`src/rtl/sensor_packet_builder.sv`:
```
// sensor_packet_builder
// Builds one 32-byte telemetry packet per accepted IMU sample. The sample is
// stamped with a sequence number, timestamp and drop count and then checksummed
// one byte per cycle. The packet is held stable until the SPI stage acks it.
// A single pending register absorbs one sample that arrives while a packet is
// in flight. Any further samples overwrite it and are counted as drops.
//
// state | meaning
// IDLE  | no packet in flight, waiting for sample_valid
// BUILD | bytes 0..30 captured, checksum accumulating one byte per cycle
// READY | packet complete and held, waiting for data_ack
module sensor_packet_builder #(
    parameter int unsigned TS_DIV    = 1000,
    parameter logic [7:0]  SYNC_BYTE = 8'hAA
) (
    input  logic        clk,
    input  logic        rst_n,
    input  logic        sample_valid,
    input  logic [15:0] quat_w,
    input  logic [15:0] quat_x,
    input  logic [15:0] quat_y,
    input  logic [15:0] quat_z,
    input  logic [15:0] accel_x,
    input  logic [15:0] accel_y,
    input  logic [15:0] accel_z,
    input  logic [15:0] gyro_x,
    input  logic [15:0] gyro_y,
    input  logic [15:0] gyro_z,
    input  logic [7:0]  status_flags,
    output logic [7:0]  data_bytes [0:31],
    output logic        data_ready,
    input  logic        data_ack,
    output logic        busy
);

    localparam int PW = (TS_DIV > 1) ? $clog2(TS_DIV) : 1;
    localparam logic [PW-1:0] PRESC_LAST = PW'(TS_DIV - 1);

    typedef enum logic [1:0] {
        IDLE  = 2'd0,
        BUILD = 2'd1,
        READY = 2'd2
    } state_t;

    typedef struct packed {
        logic [15:0] qw;
        logic [15:0] qx;
        logic [15:0] qy;
        logic [15:0] qz;
        logic [15:0] ax;
        logic [15:0] ay;
        logic [15:0] az;
        logic [15:0] gx;
        logic [15:0] gy;
        logic [15:0] gz;
        logic [7:0]  fl;
    } sample_t;

    state_t          state;
    state_t          state_nxt;
    logic [7:0]      seq_cnt;
    logic [7:0]      drop_cnt;
    logic [31:0]     ts_cnt;
    logic [PW-1:0]   presc;
    logic            pending_valid;
    sample_t         pend;
    sample_t         live;
    sample_t         cap;
    logic [7:0]      acc;
    logic [4:0]      idx;

    logic            capture;
    logic            cap_pend;
    logic            store_pend;
    logic            drop_evt;
    logic            build_last;

    assign live = {quat_w, quat_x, quat_y, quat_z,
                   accel_x, accel_y, accel_z,
                   gyro_x, gyro_y, gyro_z, status_flags};

    // A capture out of READY takes the pending sample first when there is one.
    assign cap = cap_pend ? pend : live;

    // State register
    always_ff @(posedge clk or negedge rst_n) begin
        if (!rst_n) begin
            state <= IDLE;
        end else begin
            state <= state_nxt;
        end
    end

    // Next-state decode
    always_comb begin
        state_nxt = state;
        case (state)
            IDLE: begin
                if (sample_valid) begin
                    state_nxt = BUILD;
                end
            end
            BUILD: begin
                if (build_last) begin
                    state_nxt = READY;
                end
            end
            READY: begin
                if (data_ack) begin
                    if (pending_valid || sample_valid) begin
                        state_nxt = BUILD;
                    end else begin
                        state_nxt = IDLE;
                    end
                end
            end
            default: state_nxt = IDLE;
        endcase
    end

    // Output and control decode
    always_comb begin
        capture    = 1'b0;
        cap_pend   = 1'b0;
        store_pend = 1'b0;
        build_last = (idx == 5'd31);
        busy       = (state != IDLE);
        data_ready = (state == READY);
        case (state)
            IDLE: begin
                capture = sample_valid;
            end
            BUILD: begin
                store_pend = sample_valid;
            end
            READY: begin
                if (data_ack) begin
                    if (pending_valid) begin
                        capture    = 1'b1;
                        cap_pend   = 1'b1;
                        store_pend = sample_valid;
                    end else begin
                        capture = sample_valid;
                    end
                end else begin
                    store_pend = sample_valid;
                end
            end
            default: ;
        endcase
        // Refilling a pending slot that is being drained on this edge is not a drop.
        drop_evt = store_pend && pending_valid && !cap_pend;
    end

    // Timestamp prescaler and free-running tick counter
    always_ff @(posedge clk or negedge rst_n) begin
        if (!rst_n) begin
            presc  <= '0;
            ts_cnt <= '0;
        end else if (presc == PRESC_LAST) begin
            presc  <= '0;
            ts_cnt <= ts_cnt + 32'd1;
        end else begin
            presc <= presc + PW'(1);
        end
    end

    // Sequence and drop counters
    always_ff @(posedge clk or negedge rst_n) begin
        if (!rst_n) begin
            seq_cnt  <= 8'd0;
            drop_cnt <= 8'd0;
        end else begin
            if (capture) begin
                seq_cnt  <= seq_cnt + 8'd1;
                drop_cnt <= drop_evt ? 8'd1 : 8'd0;
            end else if (drop_evt && (drop_cnt != 8'hFF)) begin
                drop_cnt <= drop_cnt + 8'd1;
            end
        end
    end

    // Pending-sample register
    always_ff @(posedge clk or negedge rst_n) begin
        if (!rst_n) begin
            pending_valid <= 1'b0;
            pend          <= '0;
        end else if (store_pend) begin
            pending_valid <= 1'b1;
            pend          <= live;
        end else if (cap_pend) begin
            pending_valid <= 1'b0;
        end
    end

    // Packet capture and byte-serial checksum
    always_ff @(posedge clk or negedge rst_n) begin
        if (!rst_n) begin
            for (int i = 0; i < 32; i++) begin
                data_bytes[i] <= 8'h00;
            end
            acc <= 8'd0;
            idx <= 5'd0;
        end else if (capture) begin
            data_bytes[0]  <= SYNC_BYTE;
            data_bytes[1]  <= seq_cnt;
            data_bytes[2]  <= ts_cnt[31:24];
            data_bytes[3]  <= ts_cnt[23:16];
            data_bytes[4]  <= ts_cnt[15:8];
            data_bytes[5]  <= ts_cnt[7:0];
            data_bytes[6]  <= cap.qw[15:8];
            data_bytes[7]  <= cap.qw[7:0];
            data_bytes[8]  <= cap.qx[15:8];
            data_bytes[9]  <= cap.qx[7:0];
            data_bytes[10] <= cap.qy[15:8];
            data_bytes[11] <= cap.qy[7:0];
            data_bytes[12] <= cap.qz[15:8];
            data_bytes[13] <= cap.qz[7:0];
            data_bytes[14] <= cap.ax[15:8];
            data_bytes[15] <= cap.ax[7:0];
            data_bytes[16] <= cap.ay[15:8];
            data_bytes[17] <= cap.ay[7:0];
            data_bytes[18] <= cap.az[15:8];
            data_bytes[19] <= cap.az[7:0];
            data_bytes[20] <= cap.gx[15:8];
            data_bytes[21] <= cap.gx[7:0];
            data_bytes[22] <= cap.gy[15:8];
            data_bytes[23] <= cap.gy[7:0];
            data_bytes[24] <= cap.gz[15:8];
            data_bytes[25] <= cap.gz[7:0];
            data_bytes[26] <= cap.fl;
            data_bytes[27] <= drop_cnt;
            data_bytes[28] <= 8'h00;
            data_bytes[29] <= 8'h00;
            data_bytes[30] <= 8'h00;
            acc <= 8'd0;
            idx <= 5'd0;
        end else if (state == BUILD) begin
            // idx 31 is the extra cycle that commits the checksum, so the packet
            // lands exactly 32 edges after capture.
            if (build_last) begin
                data_bytes[31] <= 8'd0 - acc;
            end else begin
                acc <= acc + data_bytes[idx];
                idx <= idx + 5'd1;
            end
        end
    end

endmodule

```
`config.mk`:
```
export PLATFORM = ihp-sg13g2
export DESIGN_NAME = sensor_packet_builder
export DESIGN_NICKNAME = d
export VERILOG_FILES = /design/src/rtl/sensor_packet_builder.sv
export SDC_FILE = /design/constraint.sdc
export NUM_CORES = 1
export LEC_CHECK = 0
export BUFFER_PORTS_ARGS = -buffer_cell sg13g2_buf_2
export CORE_MARGIN = 35
export CORE_UTILIZATION = 55
export DETAILED_ROUTE_END_ITERATION = 12
export PLACE_DENSITY = 0.77
export SLEW_MARGIN = 5
export SYNTH_ARGS = -nofsm -noshare
export SYNTH_HDL_FRONTEND = slang
export SYNTH_SLANG_ARGS = --single-unit
```
`constraint.sdc`:
```
create_clock -name clk -period 2.8 [get_ports clk]
set_input_delay 0 -clock clk [delete_from_list [all_inputs] [get_ports clk]]
set_output_delay 0 -clock clk [all_outputs]
set_load 0.01 [all_outputs]
```
`ihp-sg13g2_excerpts/config.mk`:
```
# Some lines of ihp-sg13g2/config.mk
# A value set with ?= is a default, which the design's own settings replace.
export DONT_USE_CELLS += \
sg13g2_lgcp_1 \
sg13g2_sighold \
sg13g2_slgcp_1 \
sg13g2_dfrbp_2
export CORE_MARGIN ?= 17.5
export PLACE_DENSITY ?= 0.65
export MIN_ROUTING_LAYER    ?= Metal2
export MAX_ROUTING_LAYER    ?= Metal5
```
`ihp-sg13g2_excerpts/tech.lef`:
```
# Some lines of ihp-sg13g2/lef/sg13g2_tech.lef
LAYER Metal1
  TYPE ROUTING ;
  DIRECTION HORIZONTAL ;
  PITCH 0.42 ;
  WIDTH 0.16 ;
END Metal1
LAYER Metal2
  TYPE ROUTING ;
  DIRECTION VERTICAL ;
  PITCH 0.48 ;
  WIDTH 0.20 ;
END Metal2
LAYER Metal3
  TYPE ROUTING ;
  DIRECTION HORIZONTAL ;
  PITCH 0.42 ;
  WIDTH 0.20 ;
END Metal3
LAYER Metal4
  TYPE ROUTING ;
  DIRECTION VERTICAL ;
  PITCH 0.48 ;
  WIDTH 0.20 ;
END Metal4
LAYER Metal5
  TYPE ROUTING ;
  DIRECTION HORIZONTAL ;
  PITCH 0.42 ;
  WIDTH 0.20 ;
END Metal5
# Some lines of ihp-sg13g2/lef/sg13g2_stdcell.lef
SITE CoreSite
  CLASS CORE ;
  SIZE 0.48 BY 3.78 ;
END CoreSite
```
`ihp-sg13g2_excerpts/setRC.tcl`:
```
# Some lines of ihp-sg13g2/setRC.tcl
# kohm/um and pF/um, for estimates until the routed wires are extracted.
set_layer_rc -layer Metal2 -resistance 2.53519E-03 -capacitance 1.69121E-04
set_layer_rc -layer Metal3 -resistance 1.54329E-03 -capacitance 1.82832E-04
set_layer_rc -layer Metal4 -resistance 6.31424E-04 -capacitance 1.66454E-04
set_layer_rc -layer Metal5 -resistance 6.84051E-04 -capacitance 8.57431E-05
set_wire_rc -signal -resistance 2.07259E-03 -capacitance 1.73072E-04
set_wire_rc -clock -resistance 2.48603E-03 -capacitance 1.44812E-04
```
`ihp-sg13g2_excerpts/cells.lib`:
```
/* Excerpt of the cell library that the flow read, with its values unchanged. It holds, for a
   selection of cell families, the type with the most total area after synthesis of the first run.
   It also covers part of the worst setup path after synthesis of the first run. Delay tables are
   given for some arcs of that path. Where several tables fit an arc's edges, the slowest sets its
   delay; tables that set no delay on this path are left out. Other cells, attributes and tables are
   omitted. */
/* ihp-sg13g2/lib/sg13g2_stdcell_typ_1p20V_25C.lib */
library (sg13g2_stdcell_typ_1p20V_25C) {
  delay_model : table_lookup;
  capacitive_load_unit (1,pf);
  leakage_power_unit : "1pW";
  time_unit : "1ns";
  voltage_unit : "1V";
  nom_temperature : 25;
  nom_voltage : 1.2;
  operating_conditions (sg13g2_stdcell_typ_1p20V_25C) {
    process : 1;
    temperature : 25;
    voltage : 1.2;
  }
  lu_table_template (TIMING_DELAY_7x7ds1) {
    variable_1 : input_net_transition;
    variable_2 : total_output_net_capacitance;
  }
  cell (sg13g2_a21oi_1) {
    area : 9.072;
    cell_leakage_power : 114.477;
    pin (Y) {
      direction : "output";
      function : "!((A1*A2)+B1)";
    }
    pin (A1) {
      direction : "input";
      capacitance : 0.00301392;
    }
    pin (A2) {
      direction : "input";
      capacitance : 0.00304949;
    }
    pin (B1) {
      direction : "input";
      capacitance : 0.00287829;
    }
  }
  cell (sg13g2_and3_2) {
    area : 12.7008;
    pin (X) {
      direction : "output";
      function : "(A*B*C)";
      timing () {
        related_pin : "C";
        timing_sense : positive_unate;
        timing_type : combinational;
        cell_rise (TIMING_DELAY_7x7ds1) {
          index_1 ("0.0186, 0.0966, 0.174, 0.3294, 0.6408, 1.263, 2.5074");
          index_2 ("0.001, 0.0468, 0.078, 0.1296, 0.216, 0.36, 0.6");
          values ( \
            "0.125011, 0.213921, 0.259106, 0.331764, 0.452431, 0.652379, 0.985949", \
            "0.155033, 0.24422, 0.289768, 0.362592, 0.483089, 0.683346, 1.01735", \
            "0.177916, 0.268346, 0.313975, 0.386821, 0.507461, 0.707623, 1.04194", \
            "0.214039, 0.307874, 0.353932, 0.426961, 0.547623, 0.747927, 1.08125", \
            "0.269278, 0.368721, 0.416187, 0.488563, 0.609242, 0.809538, 1.14272", \
            "0.345158, 0.458917, 0.507058, 0.581662, 0.701029, 0.901316, 1.23455", \
            "0.446099, 0.582405, 0.6359, 0.712721, 0.834024, 1.0353, 1.36764" \
          );
        }
      }
    }
    pin (A) {
      direction : "input";
      capacitance : 0.00255446;
    }
    pin (B) {
      direction : "input";
      capacitance : 0.00252396;
    }
    pin (C) {
      direction : "input";
      capacitance : 0.00252784;
    }
  }
  cell (sg13g2_buf_8) {
    area : 23.5872;
    pin (X) {
      direction : "output";
      function : "A";
      timing () {
        related_pin : "A";
        timing_sense : positive_unate;
        timing_type : combinational;
        cell_rise (TIMING_DELAY_7x7ds1) {
          index_1 ("0.0186, 0.0966, 0.174, 0.3294, 0.6408, 1.263, 2.5074");
          index_2 ("0.001, 0.1872, 0.312, 0.5184, 0.864, 1.44, 2.4");
          values ( \
            "0.0558704, 0.128711, 0.172578, 0.244419, 0.365035, 0.565099, 0.898737", \
            "0.0936785, 0.167695, 0.211413, 0.283443, 0.403843, 0.604508, 0.938082", \
            "0.118276, 0.194256, 0.23788, 0.309986, 0.430223, 0.630608, 0.964049", \
            "0.153844, 0.234287, 0.277558, 0.348997, 0.468887, 0.668695, 1.00243", \
            "0.202884, 0.292883, 0.335451, 0.406911, 0.526009, 0.725633, 1.05896", \
            "0.269509, 0.377137, 0.419155, 0.489546, 0.608051, 0.806617, 1.13888", \
            "0.359444, 0.487487, 0.536873, 0.606497, 0.725066, 0.923544, 1.25452" \
          );
        }
      }
    }
    pin (A) {
      direction : "input";
      capacitance : 0.00856578;
    }
  }
  cell (sg13g2_dfrbpq_1) {
    area : 48.9888;
    cell_leakage_power : 510.516;
    pin (Q) {
      direction : "output";
      function : "IQ";
    }
    pin (CLK) {
      direction : "input";
      capacitance : 0.00276968;
    }
    pin (D) {
      direction : "input";
      capacitance : 0.00141962;
    }
    pin (RESET_B) {
      direction : "input";
      capacitance : 0.00508666;
    }
    ff (IQ,IQN) {
      clear : "RESET_B'";
      clocked_on : "CLK";
      next_state : "D";
    }
  }
  cell (sg13g2_mux2_1) {
    area : 18.144;
    cell_leakage_power : 246.339;
    pin (X) {
      direction : "output";
      function : "(!S*A0)+(S*A1)";
    }
    pin (A0) {
      direction : "input";
      capacitance : 0.00278055;
    }
    pin (A1) {
      direction : "input";
      capacitance : 0.00288461;
    }
    pin (S) {
      direction : "input";
      capacitance : 0.00505031;
    }
  }
  cell (sg13g2_nor2b_1) {
    area : 9.072;
    cell_leakage_power : 130.258;
    pin (Y) {
      direction : "output";
      function : "!(A+!B_N)";
    }
    pin (A) {
      direction : "input";
      capacitance : 0.00292348;
    }
    pin (B_N) {
      direction : "input";
      capacitance : 0.00226593;
    }
  }
  cell (sg13g2_xnor2_1) {
    area : 14.5152;
    pin (Y) {
      direction : "output";
      function : "!(A^B)";
      timing () {
        related_pin : "B";
        timing_sense : positive_unate;
        timing_type : combinational;
        when : "A";
        cell_fall (TIMING_DELAY_7x7ds1) {
          index_1 ("0.0186, 0.0966, 0.174, 0.3294, 0.6408, 1.263, 2.5074");
          index_2 ("0.001, 0.0234, 0.039, 0.0648, 0.108, 0.18, 0.3");
          values ( \
            "0.0719399, 0.16319, 0.226812, 0.332832, 0.510714, 0.807499, 1.30246", \
            "0.103958, 0.197621, 0.261463, 0.36738, 0.544958, 0.841922, 1.3369", \
            "0.124748, 0.219568, 0.283388, 0.389361, 0.566959, 0.863857, 1.35867", \
            "0.154555, 0.252014, 0.315671, 0.421833, 0.598694, 0.895938, 1.39053", \
            "0.19492, 0.296388, 0.360298, 0.466335, 0.643191, 0.939194, 1.43381", \
            "0.244924, 0.354675, 0.419307, 0.524735, 0.701758, 0.997893, 1.49123", \
            "0.304219, 0.432399, 0.497355, 0.60497, 0.782212, 1.07803, 1.5721" \
          );
        }
      }
    }
    pin (A) {
      direction : "input";
      capacitance : 0.00562179;
    }
    pin (B) {
      direction : "input";
      capacitance : 0.00508831;
    }
  }
}
```
# Word-level counts from Yosys, hierarchy flattened
# Index checks and enable logic that the tools add are counted.
# word_totals
reg_bits	467
latchBits	0
ram_bits	0
romBits	0
input_bits	172
elab_cells	110
mem_count	0
# classes
add_sub_neg	7
n_mul	0
n_div	0
order_cmp	1
eq_ne	9
n_shift	0
muxes	30
n_bitwise	2
reduce_logical	13
# ops
operator	count
168-bit two-way mux	1
8-bit two-way mux	7
8-bit binary-select mux with 5-bit select	1
32-bit by 1-bit adder with 32-bit output, second input constant	1
8-bit by 1-bit adder with 8-bit output, second input constant	2
5-bit two-way mux	3
1-bit two-way mux	11
10-bit by 1-bit adder with 10-bit output, second input constant	1
10-bit == test, second input constant	1
10-bit two-way mux	1
8-bit adder	1
8-bit inequality test, second input constant	1
2-bit nonzero test	4
1-bit by 8-bit subtractor with 8-bit output, first input constant	1
6-bit >= comparator, second input constant	1
2-bit two-way mux	3
2-bit inequality test, second input constant	3
5-bit inverter with 6-bit output	1
2-bit one-hot mux with 3 select lines	1
3-bit AND reduction	2
5-bit by 1-bit adder with 5-bit output, second input constant	1
5-bit == test, second input constant	1
1-bit one-hot mux with 2 select lines	2
1-bit logical AND	3
8 further kinds	8

# Depth between registers and ports, before layout
# Gate-level depths: netlist of the first run.
# logic_depth
depth_word	8
ltp_mapped	16

# Worst setup path after synthesis of the first run
# Ideal clock, no wire load.
# synth_timing
kind	flip-flop to flip-flop
start	register presc[0]
end	register ts_cnt[31]
setup_ps	122
arrival_ps	2016
required_time_ps	2678
slack_ps	662
stages_incl_launch_ff	17
synth_period_minus_slack_ps	2138
cell_sequence	dfrbpq_1 -> buf_8 -> nand3_1 -> nor4_2 -> and4_1 -> buf_8 -> and4_1 -> buf_8 -> and3_2 -> and2_2 -> buf_8 -> and4_1 -> buf_8 -> nand3_1 -> nor2_2 -> nand3_1 -> xnor2_1
# synth_via
elab_chain_cells	1
# synth_rtl
element	line	rtl
from (decl)	64	logic [PW-1:0] presc;
from (signal assigned)	164	presc <= presc + PW'(1);
10-bit == test	160	end else if (presc == PRESC_LAST) begin
to (signal assigned)	162	ts_cnt <= ts_cnt + 32'd1;
to (decl)	63	logic [31:0] ts_cnt;
# No other way between the ends.
# A chain may end at the register's enable or synchronous reset.

# Final worst setup path of the first run
# layout_timing
start	register idx[0]
end	register acc[6]
# layout_via
elab_chain_cells	8
word_cells_on_any_way	11
# layout_rtl
element	line	rtl
from (decl)	70	logic [4:0] idx;
from (signal assigned)	245	idx <= idx + 5'd1;
5-bit inverter with 6-bit output (not written as such)	244	acc <= acc + data_bytes[idx];
8-bit binary-select mux with 5-bit select	244	
8-bit two-way mux (not written as such) (2 in a row)	244	
8-bit adder	244	
8-bit two-way mux	241	if (build_last) begin
8-bit two-way mux	238	end else if (state == BUILD) begin
8-bit two-way mux	204	end else if (capture) begin
to (signal assigned)	244	
to (decl)	69	logic [7:0] acc;
# Parallel ways exist; a longest one is shown, timed or not. The select of a mux whose other input is x is not followed.

# Cells and area after synthesis of the first run, for the excerpt's cell types
# synth_cells_by_type
cell_type	count	total_area_um2
dfrbpq_1	467	22877.8
mux2_1	248	4499.7
a21oi_1	351	3184.3
nor2b_1	182	1651.1
xnor2_1	44	638.7
buf_8	9	212.3
and3_2	1	12.7
other types (31)	735	7549.5
total	2037	40626.0

# Cell delays on the worst setup path before layout of the first run
# Ideal clock, no wire load.
# synth_path_start
kind	flip-flop to flip-flop
launch_clock_arrival_ns	0.0000
# synth_path_arcs
cell_type	pins	edges	in_slew_ns	fanout	output_load_pF	arc_delay_ns	t_out_ns
dfrbpq_1	CLK->Q	rise->rise	0.0000	1	0.0087	0.1698	0.1698
buf_8	A->X	rise->rise	0.0467	5	0.0171	0.0758	0.2456
nand3_1	A->Y	rise->fall	0.0234	2	0.0088	0.0935	0.3391
nor4_2	A->Y	fall->rise	0.0999	3	0.0079	0.1787	0.5178
and4_1	A->X	rise->rise	0.1297	1	0.0087	0.1833	0.7010
buf_8	A->X	rise->rise	0.0621	8	0.0264	0.0870	0.7880
and4_1	D->X	rise->rise	0.0285	1	0.0087	0.1718	0.9598
buf_8	A->X	rise->rise	0.0609	3	0.0109	0.0803	1.0401
and3_2	C->X	rise->rise	0.0212	2	0.0078	0.1392	1.1793
and2_2	B->X	rise->rise	0.0437	1	0.0087	0.1103	1.2896
buf_8	A->X	rise->rise	0.0378	4	0.0140	0.0703	1.3599
and4_1	D->X	rise->rise	0.0215	1	0.0087	0.1692	1.5291
buf_8	A->X	rise->rise	0.0610	3	0.0114	0.0805	1.6096
nand3_1	C->Y	rise->fall	0.0214	2	0.0105	0.1157	1.7254
nor2_2	B->Y	fall->rise	0.1122	3	0.0114	0.0933	1.8187
nand3_1	C->Y	rise->fall	0.0792	1	0.0051	0.1025	1.9212
xnor2_1	B->Y	fall->fall	0.0700	1	0.0014	0.0948	2.0160
# synth_path_end
arrival_ns	2.0160
required_time_ns	2.6778
slack_ns	0.6618

==> flow_summary.toml, run 1 <==
[synth]
synth.most_common_cell = "dfrbpq_1"
ys.flop_type = "dfrbpq_1"
ys_types = 38
avgSynthCellArea_sq_um = 19.9
synthTopCellsByArea = "dfrbpq_1 56%, mux2_1 11%, a21oi_1 7.8%"
ys_ff_latch = 467
synth_common_cells = "467 x dfrbpq_1, 351 x a21oi_1, 248 x mux2_1, 215 x nor2_1, 182 x nor2b_1"
yosys_warnings = 1
synth_cells = 2037
synthesis.area_sq_um = 40600
synth.top_cell.area_share = 0.563
yosysTopAreaCell = "dfrbpq_1"
synth_seq_area_share = 0.563

[worst_setup_path]
path_class = "reg -> reg"
critPathLaunchType = "flip-flop"
endpoint_kind = "flip-flop"
cp_max_fo = 8
crit_required_ns = 3.07
cp.arrival_ns = 2.83

[drt]
ant_nets = 0
routedWlPerCell_microns = 40.8
num_vias = 18800
drt-vias-per-instance = 6.73
drtIter0Drc = 1376
detail_route.wirelength_microns = 114000
drc_errors = 0
firstDrtPassIters = 5

[finish]
drive_above_1_share = 0.182
nNetsFinal = 2956
diodes = 0
fin_util = 0.703
area_delta_synth_final_pct = 26.1

[pwr]
power_w = 0.0270
clockPowerShare = 0.233
swShare = 0.268
pwr-share-comb = 0.267
p_leak_nw = 1820
power_frac_seq = 0.500
p_int_w = 0.0197
p_per_area_nw_per_um2 = 526
power.switching_w = 0.00722
vdd_drop_max_mv = 8.33

[sta]
period_minus_slack_ns = 2.56
max_slew_margin = 0.744
fin_ws_ns = 0.239
hold_slack_ns = 0.163
drv_fanout = 1
rsz0062_at_grt = "false"
setup-tns-final_ns = 0
setup_viol = 0
fmax_mhz = 390
worstMarginPinSlew_ns = 0.642
final-max-slew-violation-count = 0
period_share = 0.915
hold_viol_final = 0
fin_skew_ns = 0.00870

[floorplanning]
ios = 430
die-area_sq_um = 117000
taps = 0
core_area_sq_um = 72900
start_util = 0.557
chipWidth_microns = 342
rows = 71
die_h_microns = 342

[cts]
tritoncts = "done"
cts_root_buf = "buf_8"
cts_buffer_depth = 3
cts.sinks = 467
clkTransAtPathRegs_ns = 0.02
htreeDepth = 4
postCtsSetupBuffers = 0
cts_made_buffers = 76
clk-insertion-delay-late_ns = 0.40

[grt]
overflow = 0
grt_use_total = 0.122
grt_max_degree = 17
grt_pass1_vias = 18900
grt_pass1_wl_microns = 161000
antenna_found_initial = 0

[run_status]
status = "finished with violations"
violations = "fanout limit"

[placement]
numPortBuffers = 401
pre_cts_ws_ns = 0.301
gp_congestion = 0.618
hpwlAfterDp_microns = 89000

[flow_run]
drv_cap = 0

[worst_hold_path]
hold_class = "in -> reg"
## metal layers
layer   share of wire  track usage  vias up  routed length [microns]
Metal1              -            -     8892                        -
Metal5         0.0025     0.000698        -                      287
Metal4          0.061      0.00965       21                     6880
Metal3           0.46        0.199      727                    51800
Metal2           0.48        0.288     9128                    54600
## timing repair
action	CTS	global route
gates resized for setup	0	0
hold buffers	171	0
endpoints found under the hold margin	342	0
## state kept, by name (all words and copies together) (netlist names)
register / count
pending_valid: 1
presc: 10
idx: 5
ts_cnt: 32
pend: 168
state: 2
acc: 8
drop_cnt: 8
seq_cnt: 8
data_bytes: 225
## kinds of logic after synthesis
family / share of synthesized area
and+or+nand+nor: 0.120
DFF: 0.563
AOI/OAI and AO/OA: 0.0924
muxes: 0.154
buffers and inverters: 0.0461
xor gates and xnor gates: 0.0243
other: 0.000179
## path summary, 6_finish.rpt
| path | start | to | slack (ns) | cells past startpoint |
|---|---|---|---|---|
| worst max-delay path | idx[0] | acc[6] | 0.24 | 13 |
| worst min-delay path | accel_x[11] | pend[99] | 0.16 | 3 |
| worst max register to register | idx[0] | acc[6] | 0.24 | 13 |
| worst min register to register | seq_cnt[4] | seq_cnt[4] | 0.29 | 1 |
| max in group asynchronous | rst_n | pend[42] | 1.53 | 7 |
| min in group asynchronous | rst_n | pend[4] | 0.36 | 3 |
## placed cells by master, fill, tap and decap left out, types with 2 or more instances in the layout
cell           instances
dfrbpq_1             467
xor2_1                24
nand4_1               10
a22oi_1                7
nor2b_1              182
buf_2                416
nand3b_1               7
and2_1                13
a221oi_1               8
buf_16                81
nor4_1                 5
inv_1                 20
and3_1                 6
or2_1                  4
or3_1                  5
mux2_1               248
nor3_1                12
nand2_1               58
a21oi_1              351
nand3_1               30
dlygate4sd3_1        171
tielo                 28
xnor2_1               44
mux4_1                46
a21o_1                 6
o21ai_1               33
and4_1                 6
nand2b_1              12
buf_1                262
nor4_2                 2
nor2_1               215
## worst max-delay path: stages, from the launching register on
cell and delay, ns:
dfrbpq_1 0.29, buf_2 0.21, buf_1 0.28, mux2_1 0.18
nor2_1 0.04, or4_1 0.22, nand4_1 0.11, nand4_1 0.19
nand4_1 0.09, nand4_1 0.24, nor3_1 0.20, o21ai_1 0.14
mux2_1 0.15, a22oi_1 0.08
## area by class of cell
cell class / instances / area, sq um
Multi-Input combinational cell: 1340 / 15900
Timing Repair Buffer: 850 / 8480
Clock buffer: 82 / 3700
Sequential cell: 467 / 22900
Tie cell: 28 / 203
Fill cell: 2975 / 21700
Inverter: 21 / 116
## power by group through the flow
stage / Combinational, W / Sequential (W) / Clock (W)
2_1_floorplan: 0.00445 / 0.0129 / 0
3_3_place_gp: 0.00665 / 0.0135 / 0
6_report: 0.00719 / 0.0135 / 0.00628
3_5_place_dp: 0.00688 / 0.0135 / 0
4_1_cts: 0.00710 / 0.0134 / 0.00626
5_1_grt: 0.00776 / 0.0136 / 0.00650
## through the flow
step | area (sq um) | cells
finish | 51200 | 2788
global route | 51200 | 2788
CTS | 51200 | 2788
detailed placement | 44800 | 2535
global placement | 44800 | 2535
floorplan | 40800 | 2064
No activity file was read; power rests on OpenSTA's default activity.
==> run 2: changes to the inputs <==
--- a/config.mk
+++ b/config.mk
@@ -9,5 +9,5 @@
 export CORE_MARGIN = 35
-export CORE_UTILIZATION = 55
+export CORE_UTILIZATION = 51
 export DETAILED_ROUTE_END_ITERATION = 12
-export PLACE_DENSITY = 0.77
+export PLACE_DENSITY = 0.75
 export SLEW_MARGIN = 5
==> constraint.sdc (replaced) <==
create_clock -name clk -period 2.19 [get_ports clk]
set_input_delay 0 -clock clk [delete_from_list [all_inputs] [get_ports clk]]
set_output_delay 0 -clock clk [all_outputs]
set_load 0.05 [all_outputs]
==> run 2 against run 1 <==
  * The flow still finishes with violations (fanout limit)
  * Largest cell class unchanged
  * Largest power group unchanged
  * Final area grew 1.7%
  * Register-to-register slack lost 0.21 ns
  * Critical endpoint unchanged
  * Sequential power grew 29%
  * Routed wire length up 3.6%
  * Clock skew fell by 0.00053 ns
  * Utilization down 3.3 points
==> flow_summary.toml, run 2 (same netlist as run 1, synthesis figures left out) <==
[worst_setup_path]
cp.arrival_ns = 2.36
cp_max_fo = 7
reg2reg_depth = 14
crit_top_cell = "nand4_1"
slowest_delay_ns = 0.21
path_class = "reg -> reg"
crit_chain = "buf_8 > buf_16 > mux2_1 > mux4_1 > nor2_2 > nor3_2 > nand4_1 > nand4_1 > nand4_1 > buf_2 > nor3_2 > o21ai_1 > mux2_1 > a22oi_1"
critPathLaunchType = "flip-flop"
cpMaxStageDelayCell = "dfrbpq_2"
crit_buf_inv = 3
endpoint_kind = "flip-flop"
worst-path-stages = 14
crit_required_ns = 2.38
cp_top_family = "simple AND/OR/NAND/NOR gates"

[drt]
drt-vias-per-instance = 6.56
num_vias = 18600
drc_errors = 0
firstDrtPassIters = 5
ant_nets = 0
routedWlPerCell_microns = 41.5
detail_route.wirelength_microns = 118000
drtIter0Drc = 1253

[cts]
clk-insertion-delay-late_ns = 0.32
htreeDepth = 4
cts.sinks = 467
tritoncts = "done"
cts_made_buffers = 76
clkTransAtPathRegs_ns = 0.03
cts_root_buf = "buf_16"
cts_buffer_depth = 3

[placement]
pre_cts_ws_ns = -0.00271
gp_congestion = 0.632
numPortBuffers = 401
hpwlAfterDp_microns = 92800

[finish]
area_delta_synth_final_pct = 28.2
largest_reg_flops = 225
top_regs = "data_bytes (225), pend (168), ts_cnt (32)"
drive_above_1_share = 0.200
layout_commonest_cell = "dfrbpq_1"
diodes = 0
layout_common_cells = "464 x dfrbpq_1, 432 x buf_2, 348 x a21oi_1"
fin_util = 0.670
nNetsFinal = 3004
regMostFlops = "data_bytes"

[sta]
max_slew_margin = 0.780
period_share = 0.988
rsz0062_at_grt = "true"
fin_skew_ns = 0.00817
fmax_mhz = 462
fin_ws_ns = 0.0271
final-max-slew-violation-count = 0
setup-tns-final_ns = 0
setup_viol = 0
hold_viol_final = 0
period_minus_slack_ns = 2.16
drv_fanout = 1
worstMarginPinSlew_ns = 0.551

[floorplanning]
core_area_sq_um = 77700
die_h_microns = 352
chipWidth_microns = 352
taps = 0
die-area_sq_um = 124000
ios = 430
start_util = 0.523
rows = 73

[grt]
grt_max_degree = 17
antenna_found_initial = 2
grt_use_total = 0.120
overflow = 0
grt_pass1_wl_microns = 164000
grt_pass1_vias = 18900

[worst_hold_path]
hold_class = "in -> reg"
whs_path_depth = 5

[pwr]
power_w = 0.0376
p_leak_nw = 2070
vdd_drop_max_mv = 15.2
p_per_area_nw_per_um2 = 721

[run_status]
status = "finished with violations"
violations = "fanout limit"

[flow_run]
drv_cap = 0
## run 2: through the flow
| stage | std cells | hold slack (ns) | cell area, sq um |
|---|---|---|---|
| finish | 2836 | 0.133 | 52100 |
| global route | 2836 | 0.125 | 52100 |
| CTS | 2815 | 0.0746 | 51700 |
| detailed placement | 2563 | 0.178 | 45200 |
| global placement | 2563 | 0.167 | 45200 |
| floorplan | 2064 | 0.0819 | 40800 |
## run 2: worst paths after layout
check	end	slack, ns	start
setup / recovery	acc[6]	0.03	idx[0]
hold / removal	seq_cnt[2]	0.13	sample_valid
setup reg to reg	acc[6]	0.03	idx[0]
hold reg to reg	ts_cnt[31]	0.29	ts_cnt[31]
max in group asynchronous	pend[104]	1.02	rst_n
min in group asynchronous	data_bytes[189]	0.30	rst_n
## run 2: cell type report
| type | count | area (sq um) |
|---|---|---|
| tie | 28 | 203 |
| fill | 3391 | 25700 |
| clock buffer | 82 | 3720 |
| multi-input combinational | 1340 | 16000 |
| timing repair buffer | 898 | 9210 |
| sequential | 467 | 22900 |
| inverter | 21 | 118 |
## run 2: what timing repair did
action | in CTS | in global routing
setup buffers | 0 | 21
pin swaps | 2 | 23
gates resized for setup | 3 | 43
hold buffers | 170 | 0
hold endpoints to repair | 337 | 0
endpoints found under the setup margin | 1 | 7
## run 2: tightest hold or removal path, cell delays in order
cell	delay (ns)
buf_2	0.07
a21oi_1	0.05
nor3_1	0.13
nand3_1	0.10
xnor2_1	0.06
## run 2: where the power goes
group          internal, W  total (W)  switching [W]
Sequential          0.0152     0.0174        0.00213
Clock              0.00543    0.00807        0.00263
Combinational      0.00505     0.0121        0.00708
## run 2: per-layer routing
metal   GRT usage  wire length [microns]  vias to the layer above
Metal1          -                      -                     8989
Metal4    0.00297                   3720                       31
Metal3      0.232                  63300                      642
Metal2      0.245                  50500                     8932
Metal5          0                    288                        -
==> run 3: changes to the inputs <==
- PLACE_DENSITY: 0.75 -> 0.91
==> run 3 against run 2 <==
  * The flow still finishes with violations (fanout limit)
  * Die area is the same
  * Clock power grew 0.9%
  * Final area shrank 0.52%
  * Non-clock buffer count shrank 19
  * Sequential power is essentially flat
  * Count of clock-buffer cells in the layout is the same
  * Worst hold slack gained 0.11 ns
==> flow_summary.toml, run 3 (same netlist as run 1, synthesis figures left out) <==
[floorplanning]
rows = 73
die-area_sq_um = 124000
chipWidth_microns = 352
start_util = 0.523
taps = 0
ios = 430
die_h_microns = 352
core_area_sq_um = 77700

[placement]
gp_congestion = 0.669
numPortBuffers = 401
hpwlAfterDp_microns = 94300
pre_cts_ws_ns = -0.0556

[pwr]
p_leak_nw = 2130
vdd_drop_max_mv = 11.0
power_w = 0.0380
p_per_area_nw_per_um2 = 733

[worst_setup_path]
crit_required_ns = 2.39
cp_top_family = "simple AND/OR/NAND/NOR gates"
path_class = "reg -> reg"
crit_top_cell = "o21ai_1"
cpMaxStageDelayCell = "nor4_2"
cp_max_fo = 8
slowest_delay_ns = 0.25
crit_buf_inv = 3
endpoint_kind = "flip-flop"
cp.arrival_ns = 2.36
crit_chain = "buf_8 > buf_16 > mux4_1 > nand3b_1 > o21ai_1 > nor4_2 > or2_1 > a21o_1 > nand4_1 > buf_4 > o21ai_1 > nor2b_1 > o21ai_1 > a21o_1"
critPathLaunchType = "flip-flop"

[cts]
cts_made_buffers = 76
cts.sinks = 467
tritoncts = "done"
htreeDepth = 4
cts_root_buf = "buf_16"
cts_buffer_depth = 3
clkTransAtPathRegs_ns = 0.03
clk-insertion-delay-late_ns = 0.32

[finish]
drive_above_1_share = 0.197
nNetsFinal = 2985
layout_common_cells = "464 x dfrbpq_1, 432 x buf_2, 349 x a21oi_1"
layout_commonest_cell = "dfrbpq_1"
area_delta_synth_final_pct = 27.6
regMostFlops = "data_bytes"
largest_reg_flops = 225
top_regs = "data_bytes (225), pend (168), ts_cnt (32)"
diodes = 0

[sta]
rsz0062_at_grt = "true"
period_minus_slack_ns = 2.16
fin_ws_ns = 0.0343
worstMarginPinSlew_ns = 0.566
drv_fanout = 1
period_share = 0.984
fin_skew_ns = 0.0117
hold_viol_final = 0
setup-tns-final_ns = 0
hold_slack_ns = 0.243
setup_viol = 0
max_slew_margin = 0.774
final-max-slew-violation-count = 0
fmax_mhz = 464

[drt]
firstDrtPassIters = 5
num_vias = 20000
routedWlPerCell_microns = 45.7
detail_route.wirelength_microns = 129000
drt-vias-per-instance = 7.10
ant_nets = 0
drtIter0Drc = 1657
drc_errors = 0

[grt]
grt_pass1_wl_microns = 178000
antenna_found_initial = 2
grt_max_degree = 17
overflow = 0
grt_pass1_vias = 19500
grt_use_total = 0.131

[flow_run]
drv_cap = 0

[run_status]
status = "finished with violations"
violations = "fanout limit"

[worst_hold_path]
hold_class = "in -> reg"
## run 3: worst paths after layout
path                            depth (start not counted)        from              end  slack [ns]
worst max-delay path                                   14      idx[0]           acc[5]        0.03
worst min-delay path                                    3    data_ack         state[1]        0.24
worst max register to register                         14      idx[0]           acc[5]        0.03
worst min register to register                          1  ts_cnt[19]       ts_cnt[19]        0.29
max in group asynchronous                               6       rst_n         pend[63]        0.89
min in group asynchronous                               2       rst_n  data_bytes[238]        0.34
## run 3: what timing repair did
action                     4_1_cts  5_1_grt
resized for setup                2       29
hold endpoints to repair       342        0
hold buffers                   171        0
setup buffers                    0       11
setup endpoints to repair        3        9
pin swaps                        1       20
## run 3: power by group
group | internal, W | switching [W] | total [W]
clock network | 0.00544 | 0.00271 | 0.00814
registers | 0.0152 | 0.00235 | 0.0176
logic | 0.00495 | 0.00728 | 0.0122
## run 3: metal layers
metal   wire, microns  part of all wire  global-route usage
Metal3          64800              0.50               0.236
Metal2          54900              0.43               0.280
Metal5           1350             0.010             0.00428
Metal4           7710             0.060             0.00876
## run 3: through the flow
step	area [sq um]	instances	util
after floorplan	40800	2064	-
after global placement	45100	2554	0.580
after detailed placement	45100	2554	0.580
after CTS	51600	2807	0.664
after global routing	51800	2817	0.667
final	51800	2817	0.667
## run 3: layout make-up
cell class / count / area [sq um]
fillers: 3160 / 25900
flip-flops and latches: 467 / 22900
multi-input cells: 1340 / 15900
repair buffers: 879 / 8960
clock buffers: 82 / 3720
tie cells: 28 / 203
inverters: 21 / 122
## run 3: worst register-to-register path: cells and delay by family, from the launching register on
family                 cells  stage delay (ns)
AND/OR/NAND/NOR            5             0.78
buffers and inverters      3             0.31
flip-flops                 1             0.23
AO/OA/AOI/OAI              5             0.50
multiplexers               1             0.22
